`src/rtl/fft_r2_pair_sequencer_if.sv`:
```
// fft_r2_pair_sequencer_if: index-stream inputs and RAM/twiddle address outputs of the pair sequencer.
interface fft_r2_pair_sequencer_if #(
  parameter int bw_fftp = 4,
  parameter int bw_stage = 2
);
  logic Start, In_Valid, In_End;
  logic [bw_fftp-1:0] In_Index;
  logic [bw_stage-1:0] In_Stage;
  logic RdEn, WrEn, PairErr, Busy, Done;
  logic [bw_fftp-1:0] RdAddrA, RdAddrB, WrAddrA, WrAddrB;
  logic [bw_fftp-2:0] TwAddr;
  logic [bw_fftp+bw_stage-1:0] PairCount;
  modport master (
    output Start, In_Valid, In_Index, In_Stage, In_End,
    input RdEn, RdAddrA, RdAddrB, TwAddr, WrEn, WrAddrA, WrAddrB, PairCount, PairErr, Busy, Done
  );
  modport slave (
    input Start, In_Valid, In_Index, In_Stage, In_End,
    output RdEn, RdAddrA, RdAddrB, TwAddr, WrEn, WrAddrA, WrAddrB, PairCount, PairErr, Busy, Done
  );
endinterface

```
`src/rtl/fft_r2_pair_sequencer.sv`:
```
// fft_r2_pair_sequencer: pairs the A/B index stream into read/twiddle addresses and
// LATENCY-delayed write-back addresses, flags illegal pairs and pulses Done after the last write.
module fft_r2_pair_sequencer #(
  parameter int bw_fftp = 4,
  parameter int bw_stage = 2,
  parameter int LATENCY = 4
) (
  input logic Clock,
  input logic Reset,
  fft_r2_pair_sequencer_if.slave bus
);
  typedef enum logic [1:0] {IDLE, RUN, DRAIN} state_t;
  state_t state, stateNext;
  logic phaseB, accept, phaseCur, pairDone, dangling, illegal, empty;
  logic [bw_fftp-1:0] regA, span;
  logic [bw_fftp-2:0] mask;
  logic [bw_stage-1:0] regS;
  logic [LATENCY:0] enChain;
  logic [LATENCY-1:0] pipeEn;
  logic [bw_fftp-1:0] pipeA [LATENCY];
  logic [bw_fftp-1:0] pipeB [LATENCY];
  assign accept = bus.Start || state == RUN;
  assign phaseCur = phaseB && !bus.Start;
  assign pairDone = accept && bus.In_Valid && phaseCur;
  // a beat that leaves phase=B when In_End arrives strands an A without its partner
  assign dangling = accept && bus.In_End && (phaseCur != bus.In_Valid);
  assign span = {1'b1, {(bw_fftp-1){1'b0}}} >> regS;
  assign mask = {(bw_fftp-1){1'b1}} >> regS;
  assign illegal = span == '0 || |(regA & span) || bus.In_Index != (regA | span) || bus.In_Stage != regS;
  assign enChain = {pipeEn, bus.RdEn};
  assign empty = enChain == '0;
  assign bus.WrEn = pipeEn[LATENCY-1];
  assign bus.WrAddrA = pipeA[LATENCY-1];
  assign bus.WrAddrB = pipeB[LATENCY-1];
  assign bus.Busy = state != IDLE;
  always_comb begin
    bus.Done = state == DRAIN && empty && !bus.Start;
    stateNext = accept ? (bus.In_End ? DRAIN : RUN) : bus.Done ? IDLE : state;
  end
  always_ff @(posedge Clock or posedge Reset)
    if (Reset) state <= IDLE;
    else state <= stateNext;
  always_ff @(posedge Clock or posedge Reset) begin
    if (Reset) begin
      phaseB <= 1'b0;
      regA <= '0;
      regS <= '0;
      bus.RdEn <= 1'b0;
      bus.RdAddrA <= '0;
      bus.RdAddrB <= '0;
      bus.TwAddr <= '0;
      bus.PairCount <= '0;
      bus.PairErr <= 1'b0;
      pipeEn <= '0;
      for (int i = 0; i < LATENCY; i++) begin
        pipeA[i] <= '0;
        pipeB[i] <= '0;
      end
    end else begin
      if (accept) phaseB <= (phaseCur != bus.In_Valid) && !bus.In_End;
      if (accept && bus.In_Valid && !phaseCur) begin
        regA <= bus.In_Index;
        regS <= bus.In_Stage;
      end
      bus.RdEn <= pairDone;
      if (pairDone) begin
        bus.RdAddrA <= regA;
        bus.RdAddrB <= bus.In_Index;
        bus.TwAddr <= (regA[bw_fftp-2:0] & mask) << regS;
      end
      bus.PairCount <= bus.Start ? '0 : bus.PairCount + (bw_fftp+bw_stage)'(pairDone);
      bus.PairErr <= (bus.PairErr && !bus.Start) || (pairDone && illegal) || dangling;
      // Start drops every in-flight write-back, including a read issued this very cycle
      pipeEn <= bus.Start ? '0 : enChain[LATENCY-1:0];
      pipeA[0] <= bus.RdAddrA;
      pipeB[0] <= bus.RdAddrB;
      for (int i = 1; i < LATENCY; i++) begin
        pipeA[i] <= pipeA[i-1];
        pipeB[i] <= pipeB[i-1];
      end
    end
  end
endmodule
```
`src/flat_wrapper.sv`:
```
// flat-port wrapper written by rule: the top's interface ports become plain ports
module fft_r2_pair_sequencer_flat 
#(
  parameter int bw_fftp = 4,
  parameter int bw_stage = 2,
  parameter int LATENCY = 4
)
  (Clock, Reset, bus_Start, bus_In_Valid, bus_In_Index, bus_In_Stage, bus_In_End, bus_RdEn, bus_RdAddrA, bus_RdAddrB, bus_TwAddr, bus_WrEn, bus_WrAddrA, bus_WrAddrB, bus_PairCount, bus_PairErr, bus_Busy, bus_Done);
  fft_r2_pair_sequencer_if #(.bw_fftp(bw_fftp), .bw_stage(bw_stage)) bus_i ();
  input logic Clock;
  input logic Reset;
  input wire logic [$bits(bus_i.Start)-1:0] bus_Start;
  input wire logic [$bits(bus_i.In_Valid)-1:0] bus_In_Valid;
  input wire logic [$bits(bus_i.In_Index)-1:0] bus_In_Index;
  input wire logic [$bits(bus_i.In_Stage)-1:0] bus_In_Stage;
  input wire logic [$bits(bus_i.In_End)-1:0] bus_In_End;
  output wire logic [$bits(bus_i.RdEn)-1:0] bus_RdEn;
  output wire logic [$bits(bus_i.RdAddrA)-1:0] bus_RdAddrA;
  output wire logic [$bits(bus_i.RdAddrB)-1:0] bus_RdAddrB;
  output wire logic [$bits(bus_i.TwAddr)-1:0] bus_TwAddr;
  output wire logic [$bits(bus_i.WrEn)-1:0] bus_WrEn;
  output wire logic [$bits(bus_i.WrAddrA)-1:0] bus_WrAddrA;
  output wire logic [$bits(bus_i.WrAddrB)-1:0] bus_WrAddrB;
  output wire logic [$bits(bus_i.PairCount)-1:0] bus_PairCount;
  output wire logic [$bits(bus_i.PairErr)-1:0] bus_PairErr;
  output wire logic [$bits(bus_i.Busy)-1:0] bus_Busy;
  output wire logic [$bits(bus_i.Done)-1:0] bus_Done;
  assign bus_i.Start = bus_Start;
  assign bus_i.In_Valid = bus_In_Valid;
  assign bus_i.In_Index = bus_In_Index;
  assign bus_i.In_Stage = bus_In_Stage;
  assign bus_i.In_End = bus_In_End;
  assign bus_RdEn = bus_i.RdEn;
  assign bus_RdAddrA = bus_i.RdAddrA;
  assign bus_RdAddrB = bus_i.RdAddrB;
  assign bus_TwAddr = bus_i.TwAddr;
  assign bus_WrEn = bus_i.WrEn;
  assign bus_WrAddrA = bus_i.WrAddrA;
  assign bus_WrAddrB = bus_i.WrAddrB;
  assign bus_PairCount = bus_i.PairCount;
  assign bus_PairErr = bus_i.PairErr;
  assign bus_Busy = bus_i.Busy;
  assign bus_Done = bus_i.Done;
  fft_r2_pair_sequencer #(.bw_fftp(bw_fftp), .bw_stage(bw_stage), .LATENCY(LATENCY)) u_core (.Clock(Clock), .Reset(Reset), .bus(bus_i));
endmodule
```
`config.mk`:
```
export PLATFORM = ihp-sg13g2
export DESIGN_NAME = fft_r2_pair_sequencer_flat
export DESIGN_NICKNAME = d
export VERILOG_FILES = /design/src/rtl/fft_r2_pair_sequencer_if.sv /design/src/rtl/fft_r2_pair_sequencer.sv /design/src/flat_wrapper.sv
export SDC_FILE = /design/constraint.sdc
export NUM_CORES = 1
export LEC_CHECK = 0
export BUFFER_PORTS_ARGS = -buffer_cell sg13g2_buf_2
export CAP_MARGIN = 20
export CORE_MARGIN = 24
export CORE_UTILIZATION = 30
export DETAILED_ROUTE_END_ITERATION = 6
export SLEW_MARGIN = 20
export SYNTH_ARGS = -nofsm -noshare
export SYNTH_HDL_FRONTEND = slang
export SYNTH_SLANG_ARGS = --single-unit
```
`constraint.sdc`:
```
create_clock -name Clock -period 2.1 [get_ports Clock]
set_input_delay 0.42 -clock Clock [delete_from_list [all_inputs] [get_ports Clock]]
set_output_delay 0.42 -clock Clock [all_outputs]
set_load 0.005 [all_outputs]
```
==> flow_metrics.py, run 1 <==
metrics = {
    "run_status": {
        "outcome": "finished, violations left",
        "violations": "max-fanout violations",
    },
    "die": {
        "rows": 31,
        "die_x_um": 169,
        "start_util": 0.309,
        "core-area_mm2": 0.0141,
        "die_h_um": 169,
        "io_pins": 41,
        "die_area_mm2": 0.0284,
        "num_tap_cells": 0,
    },
    "finish": {
        "area_growth_pct": 17.2,
        "final_core_util": 0.362,
        "nNetsFinal": 252,
        "fin_area_mm2": 0.00511,
        "drive_above_1_share": 0.259,
        "insertedDiodeCount": 0,
    },
    "global_routing": {
        "antenna_found_initial": 0,
        "grt.busiest_layer": "Metal2",
        "grtUsagemetal3": 0.0560,
        "first_global_vias": 1463,
        "grt_max_degree": 17,
        "grt.metal4_usage": 0,
        "gr-usage-all-layers": 0.0330,
        "grt_use_metal2": 0.0783,
        "grt_pass1_wl_um": 10100,
        "grt_overflow": 0,
    },
    "route": {
        "drt_iter0_drc": 64,
        "dr_wl_metal4_um": 6,
        "drcViolationCount": 0,
        "ant_nets": 0,
        "wl_metal3_um": 2910,
        "vias": 1347,
        "routed_wl_um": 6430,
        "dr.pass1.iters": 3,
        "vias_per_cell": 5.64,
        "drt-metal2-wl_um": 3510,
        "wire_per_inst_um": 26.9,
    },
    "worst_setup_path": {
        "worstSetupPathType": "in2out",
        "critPathCapture": "bus_Done",
        "critPathLaunchType": "input pin",
        "crit_start": "bus_Start",
        "worstPathArrival_ns": 1.04,
        "cp_slowest_cell": "nor4_1",
        "cp.required_ns": 1.68,
        "crit_fanout": 6,
        "cp_slowest_stage_delay_ns": 0.21,
        "r2r-end": "u_core.bus.RdAddrA[3]$_DFFE_PP0P_",
        "rrSetupSlack_ns": 0.91,
        "end_kind": "output pin",
        "cp.depth": 5,
        "crit_buf_inv": 3,
        "r2r-start": "u_core.state[1]$_DFFE_PP0P_",
        "critPathMostFrequentCell": "buf_2",
        "rr_worst_depth": 4,
        "path_cells": "buf_2 -> inv_1 -> nand2_1 -> nor4_1 -> buf_2",
        "cp_top_family": "simple AND/OR/NAND/NOR gates",
    },
    "timing": {
        "hold_viol_final": 0,
        "setup_slack_ns": 0.639,
        "rsz0062_at_grt": "false",
        "finalSetupViolations": 0,
        "fanout_violations": 1,
        "fin_crit_ns": 1.46,
        "fin_crit_sh": 0.696,
        "fmax_mhz": 684,
        "tightestPinTransition_ns": 0.262,
        "maxSlewViolCount": 0,
        "tns_ns": 0,
        "slew_headroom": 0.895,
        "fin_worst_skew_ns": 0.00417,
    },
    "clock_tree": {
        "clk_latency_ns": 0.32,
        "cts_made_buffers": 17,
        "clk_pin_slew_ns": 0.03,
        "cts_resized": 0,
        "htree_levels": 4,
        "root_buffer": "buf_4",
        "clockBufferDepth": 2,
        "cts_tree": "done",
        "cts_hold_buf": 0,
        "cts_setup_buffers": 0,
        "cts.sinks": 64,
    },
    "job": {
        "drv_cap": 0,
    },
    "placed_design": {
        "gp_congestion": 0.496,
        "pre_cts_ws_ns": 0.608,
        "dpl_cell_area_mm2": 0.00472,
        "io_buffers": 40,
        "dp.final_hpwl_um": 5030,
    },
    "synth": {
        "syn-num-nets": 189,
        "synth.most_common_cell": "dfrbpq_1",
        "syn_avg_cell_area_um2": 24.5,
        "synth_warnings": 1,
        "synth_top_area_frac": 0.719,
        "syn_area_mm2": 0.00436,
        "yosysUniqueCellTypes": 28,
        "netlist.top_cell.by_area": "dfrbpq_1",
        "synth-seq-cells": 64,
        "ys_top_cells_by_count": "dfrbpq_1, mux2_1, nor2_1",
        "synth_flop_cell": "dfrbpq_1",
        "synth-compound-area-share": 0.0416,
        "yosys.area_share.simple": 0.115,
        "synthMuxAreaShare": 0.0666,
        "synth_comb_area_leader": "simple AND/OR/NAND/NOR gates",
        "synth-xor-area-share": 0.0200,
        "ys_seq_area_frac": 0.719,
        "synth_cells": 178,
        "synthTopCellsByArea": "dfrbpq_1, mux2_1, nor2_1",
    },
    "hold_path": {
        "hold_path.class": "reg2reg",
    },
    "power": {
        "vdd_drop_max_mv": 3.25,
        "p_leak_uw": 0.594,
        "power_density_mw_per_mm2": 632,
    },
}
-- cell type report --
cell class / count / area (um^2)
Fill cell: 869 / 9010
Inverter: 8 / 43.5
Multi-Input combinational cell: 94 / 1060
Timing Repair Buffer: 56 / 479
Clock buffer: 17 / 392
Sequential cell: 64 / 3140
-- registers in the layout (all words and copies together) (netlist names) --
name,count
u_core.bus.RdEn,1
u_core.bus.RdAddrB,4
u_core.pipeEn,4
u_core.regA,4
u_core.bus.RdAddrA,4
u_core.bus.TwAddr,3
u_core.pipeB,12
u_core.pipeA,12
u_core.bus.PairErr,1
u_core.phaseB,1
u_core.state,2
u_core.regS,2
u_core.bus.WrAddrA,4
u_core.bus.PairCount,6
u_core.bus.WrAddrB,4
-- stage by stage --
step | hold slack, ns | instances | total power (uW)
after floorplan | 0.184 | 178 | 2250
after global placement | 0.184 | 222 | 2370
after detailed placement | 0.184 | 222 | 2380
after CTS | 0.188 | 239 | 3270
after global routing | 0.186 | 239 | 3360
final | 0.189 | 239 | 3230
-- logic make-up (layout without fill, tap and decap cells) --
kind of cell | count (synthesis) | count (layout)
DFF | 64 | 64
and+or+nand+nor | 54 | 54
buffers and inverters | 20 | 81
AOI/OAI and AO/OA | 18 | 18
muxes | 16 | 16
xor gates and xnor gates | 6 | 6
-- placed cells by master (no fill, tap or decap) --
cell,Yosys,layout
a21o_1,2,2
a21oi_1,6,6
a221oi_1,1,1
a22oi_1,3,3
and2_1,2,2
and3_1,1,1
buf_1,9,16
buf_2,1,40
buf_4,0,1
buf_8,2,16
dfrbpq_1,64,64
inv_1,8,8
mux2_1,16,16
nand2_1,11,11
nand2b_1,4,4
nand2b_2,2,2
nand3_1,1,1
nand4_1,2,2
nor2_1,12,12
nor2b_1,9,9
nor3_1,1,1
nor3_2,1,1
nor4_1,5,5
nor4_2,1,1
o21ai_1,6,6
or2_2,1,1
or4_1,1,1
xnor2_1,2,2
xor2_1,4,4
-- layer usage --
layer,up-vias,share of wire
Metal1,770,-
Metal2,573,0.55
Metal3,4,0.45
Metal4,0,0.00093
Metal5,-,0
-- worst min path at each step --
stage                                          start                               to  slack, ns  cells after the start
after global routing      u_core.pipeB[14]$_DFF_PP0_       u_core.pipeB[10]$_DFF_PP0_       0.19                      0
final                     u_core.pipeB[14]$_DFF_PP0_       u_core.pipeB[10]$_DFF_PP0_       0.19                      0
after detailed placement   u_core.pipeA[4]$_DFF_PP0_  u_core.bus.WrAddrA[0]$_DFF_PP0_       0.18                      0
after CTS                 u_core.pipeB[10]$_DFF_PP0_        u_core.pipeB[6]$_DFF_PP0_       0.19                      0
after global placement    u_core.pipeA[15]$_DFF_PP0_       u_core.pipeA[11]$_DFF_PP0_       0.18                      0
after floorplan            u_core.pipeA[4]$_DFF_PP0_  u_core.bus.WrAddrA[0]$_DFF_PP0_       0.18                      0
-- where the power goes --
| part | switching (uW) | internal [uW] |
|---|---|---|
| Combinational | 108 | 139 |
| Clock | 310 | 572 |
| Sequential | 68.6 | 2040 |
(Power assumes the default switching activity.)
==> run 2, diff against run 1 <==
- clock period: 2.1 -> 1.39 ns (I/O delays scaled with it)
==> run 2 against run 1 <==
  * The run still ends with max-fanout violations unresolved
  * Critical path depth fell by 2
  * Critical path type is now reg2out
  * Clock-buffer cell count did not move
  * Routed wire length fell by 1.7%
  * Clock power rose by 51%
  * Sequential power rose by 51%
  * Die area did not move
  * Total power rose by 51%
  * Sequential share of layout area fell by 0.17 points
  * Design area rose by 0.28%
  * Combinational power rose by 51%
  * Largest cell class unchanged
  * Via count rose by 1.6%
  * Clock skew barely moved
==> flow_metrics.py, run 2 (synthesized netlist as in run 1, its figures left out) <==
metrics = {
    "run_status": {
        "outcome": "finished, violations left",
        "violations": "max-fanout violations",
    },
    "hold_path": {
        "hold_path.class": "in2reg",
        "worstHoldStart": "bus_Start",
    },
    "power": {
        "p_total_uw": 4880,
        "p_leak_uw": 0.590,
        "power_density_mw_per_mm2": 952,
        "vdd_drop_max_mv": 6.68,
    },
    "global_routing": {
        "grt_use_metal2": 0.0771,
        "grt_overflow": 0,
        "antenna_found_initial": 0,
        "first_global_vias": 1542,
        "grtUsagemetal3": 0.0585,
        "grt.metal4_usage": 0.000945,
        "grt_pass1_wl_um": 10300,
        "grt.busiest_layer": "Metal2",
        "grt_max_degree": 17,
        "gr-usage-all-layers": 0.0337,
    },
    "route": {
        "vias": 1368,
        "vias_per_cell": 5.72,
        "drcViolationCount": 0,
        "ant_nets": 0,
        "drt_iter0_drc": 73,
        "wire_per_inst_um": 26.4,
        "routed_wl_um": 6320,
        "dr.pass1.iters": 4,
    },
    "worst_setup_path": {
        "cp.required_ns": 1.11,
        "path_cells": "or4_1 -> nor4_1 -> buf_2",
        "crit_buf_inv": 1,
        "crit_start": "u_core.bus.RdEn$_DFF_PP0_",
        "end_kind": "output pin",
        "cp_slowest_cell": "or4_1",
        "cp_top_family": "simple AND/OR/NAND/NOR gates",
        "critPathLaunchType": "register",
        "crit_fanout": 3,
        "worstSetupPathType": "reg2out",
        "cp_slowest_stage_delay_ns": 0.20,
        "r2r-start": "u_core.state[1]$_DFFE_PP0P_",
        "worstPathArrival_ns": 1.02,
    },
    "clock_tree": {
        "cts_setup_buffers": 0,
        "root_buffer": "buf_4",
        "cts_hold_buf": 0,
        "clk_latency_ns": 0.33,
        "cts_tree": "done",
        "htree_levels": 4,
        "clockBufferDepth": 2,
        "cts_made_buffers": 17,
        "cts.sinks": 64,
        "clk_pin_slew_ns": 0.03,
        "cts_resized": 0,
    },
    "finish": {
        "nNetsFinal": 252,
        "fillers": 889,
        "final_cell_mix": "dfrbpq_1, buf_2, mux2_1, buf_8",
        "drive_above_1_share": 0.280,
        "insertedDiodeCount": 0,
        "area_growth_pct": 17.5,
        "reg_top3": "u_core.pipeA x12, u_core.pipeB x12, u_core.bus.PairCount x6",
        "final_common_cell": "dfrbpq_1",
    },
    "die": {
        "num_tap_cells": 0,
        "core-area_mm2": 0.0141,
        "start_util": 0.309,
        "die_x_um": 169,
        "die_area_mm2": 0.0284,
        "rows": 31,
        "io_pins": 41,
        "die_h_um": 169,
    },
    "timing": {
        "hold_viol_final": 0,
        "fanout_violations": 1,
        "rsz0062_at_grt": "false",
        "fmax_mhz": 773,
        "fin_crit_ns": 1.29,
        "setup_slack_ns": 0.0958,
        "maxSlewViolCount": 0,
        "fin_worst_skew_ns": 0.00402,
        "tns_ns": 0,
        "tightestPinTransition_ns": 0.226,
        "slew_headroom": 0.910,
        "finalSetupViolations": 0,
        "fin_crit_sh": 0.931,
    },
    "placed_design": {
        "gp_congestion": 0.489,
        "dp.final_hpwl_um": 4840,
        "pre_cts_ws_ns": 0.192,
        "io_buffers": 40,
    },
    "job": {
        "drv_cap": 0,
    },
}
==> run 2: per-stage QoR <==
stage,hold slack [ns],cell area (um^2),std cells,utilization
6_report,0.113,5130,239,0.363
5_1_grt,0.0930,5130,239,0.363
4_1_cts,0.101,5130,239,0.363
3_5_place_dp,0.184,4730,222,0.335
3_3_place_gp,0.184,4730,222,0.335
2_1_floorplan,0.184,4360,178,-
==> run 2: report_power, final <==
part           total (uW)  switching, uW  internal (uW)
clock                1330            467            864
combinational         374            162            212
sequential           3170           98.5           3080
total                4880            728           4150
==> run 2: final timing paths <==
| path | endpoint | slack [ns] | depth (start not counted) |
|---|---|---|---|
| max in group asynchronous | u_core.state[1]$_DFFE_PP0P_ | 0.80 | 4 |
| max reg2reg | u_core.regS[0]$_DFFE_PP0P_ | 0.28 | 6 |
| min in group asynchronous | u_core.bus.RdAddrA[3]$_DFFE_PP0P_ | 0.21 | 2 |
| max | bus_Done | 0.1 | 3 |
| min reg2reg | u_core.bus.WrAddrB[2]$_DFF_PP0_ | 0.19 | 0 |
| min | u_core.bus.PairCount[0]$_DFF_PP0_ | 0.11 | 2 |
==> run 2: final cells by class <==
cell class | count | area, um^2 | share of cell area
Multi-Input combinational cell | 94 | 1060 | 0.207
Timing Repair Buffer | 56 | 492 | 0.0959
Clock buffer | 17 | 392 | 0.0765
Inverter | 8 | 45.4 | 0.00885
Sequential cell | 64 | 3140 | 0.612
==> run 2: routing by layer <==
| layer | routed length, um | share of wire | up-vias |
|---|---|---|---|
| Metal1 | - | - | 773 |
| Metal5 | 0 | 0 | - |
| Metal3 | 2960 | 0.47 | 17 |
| Metal2 | 3290 | 0.52 | 578 |
| Metal4 | 75 | 0.012 | 0 |
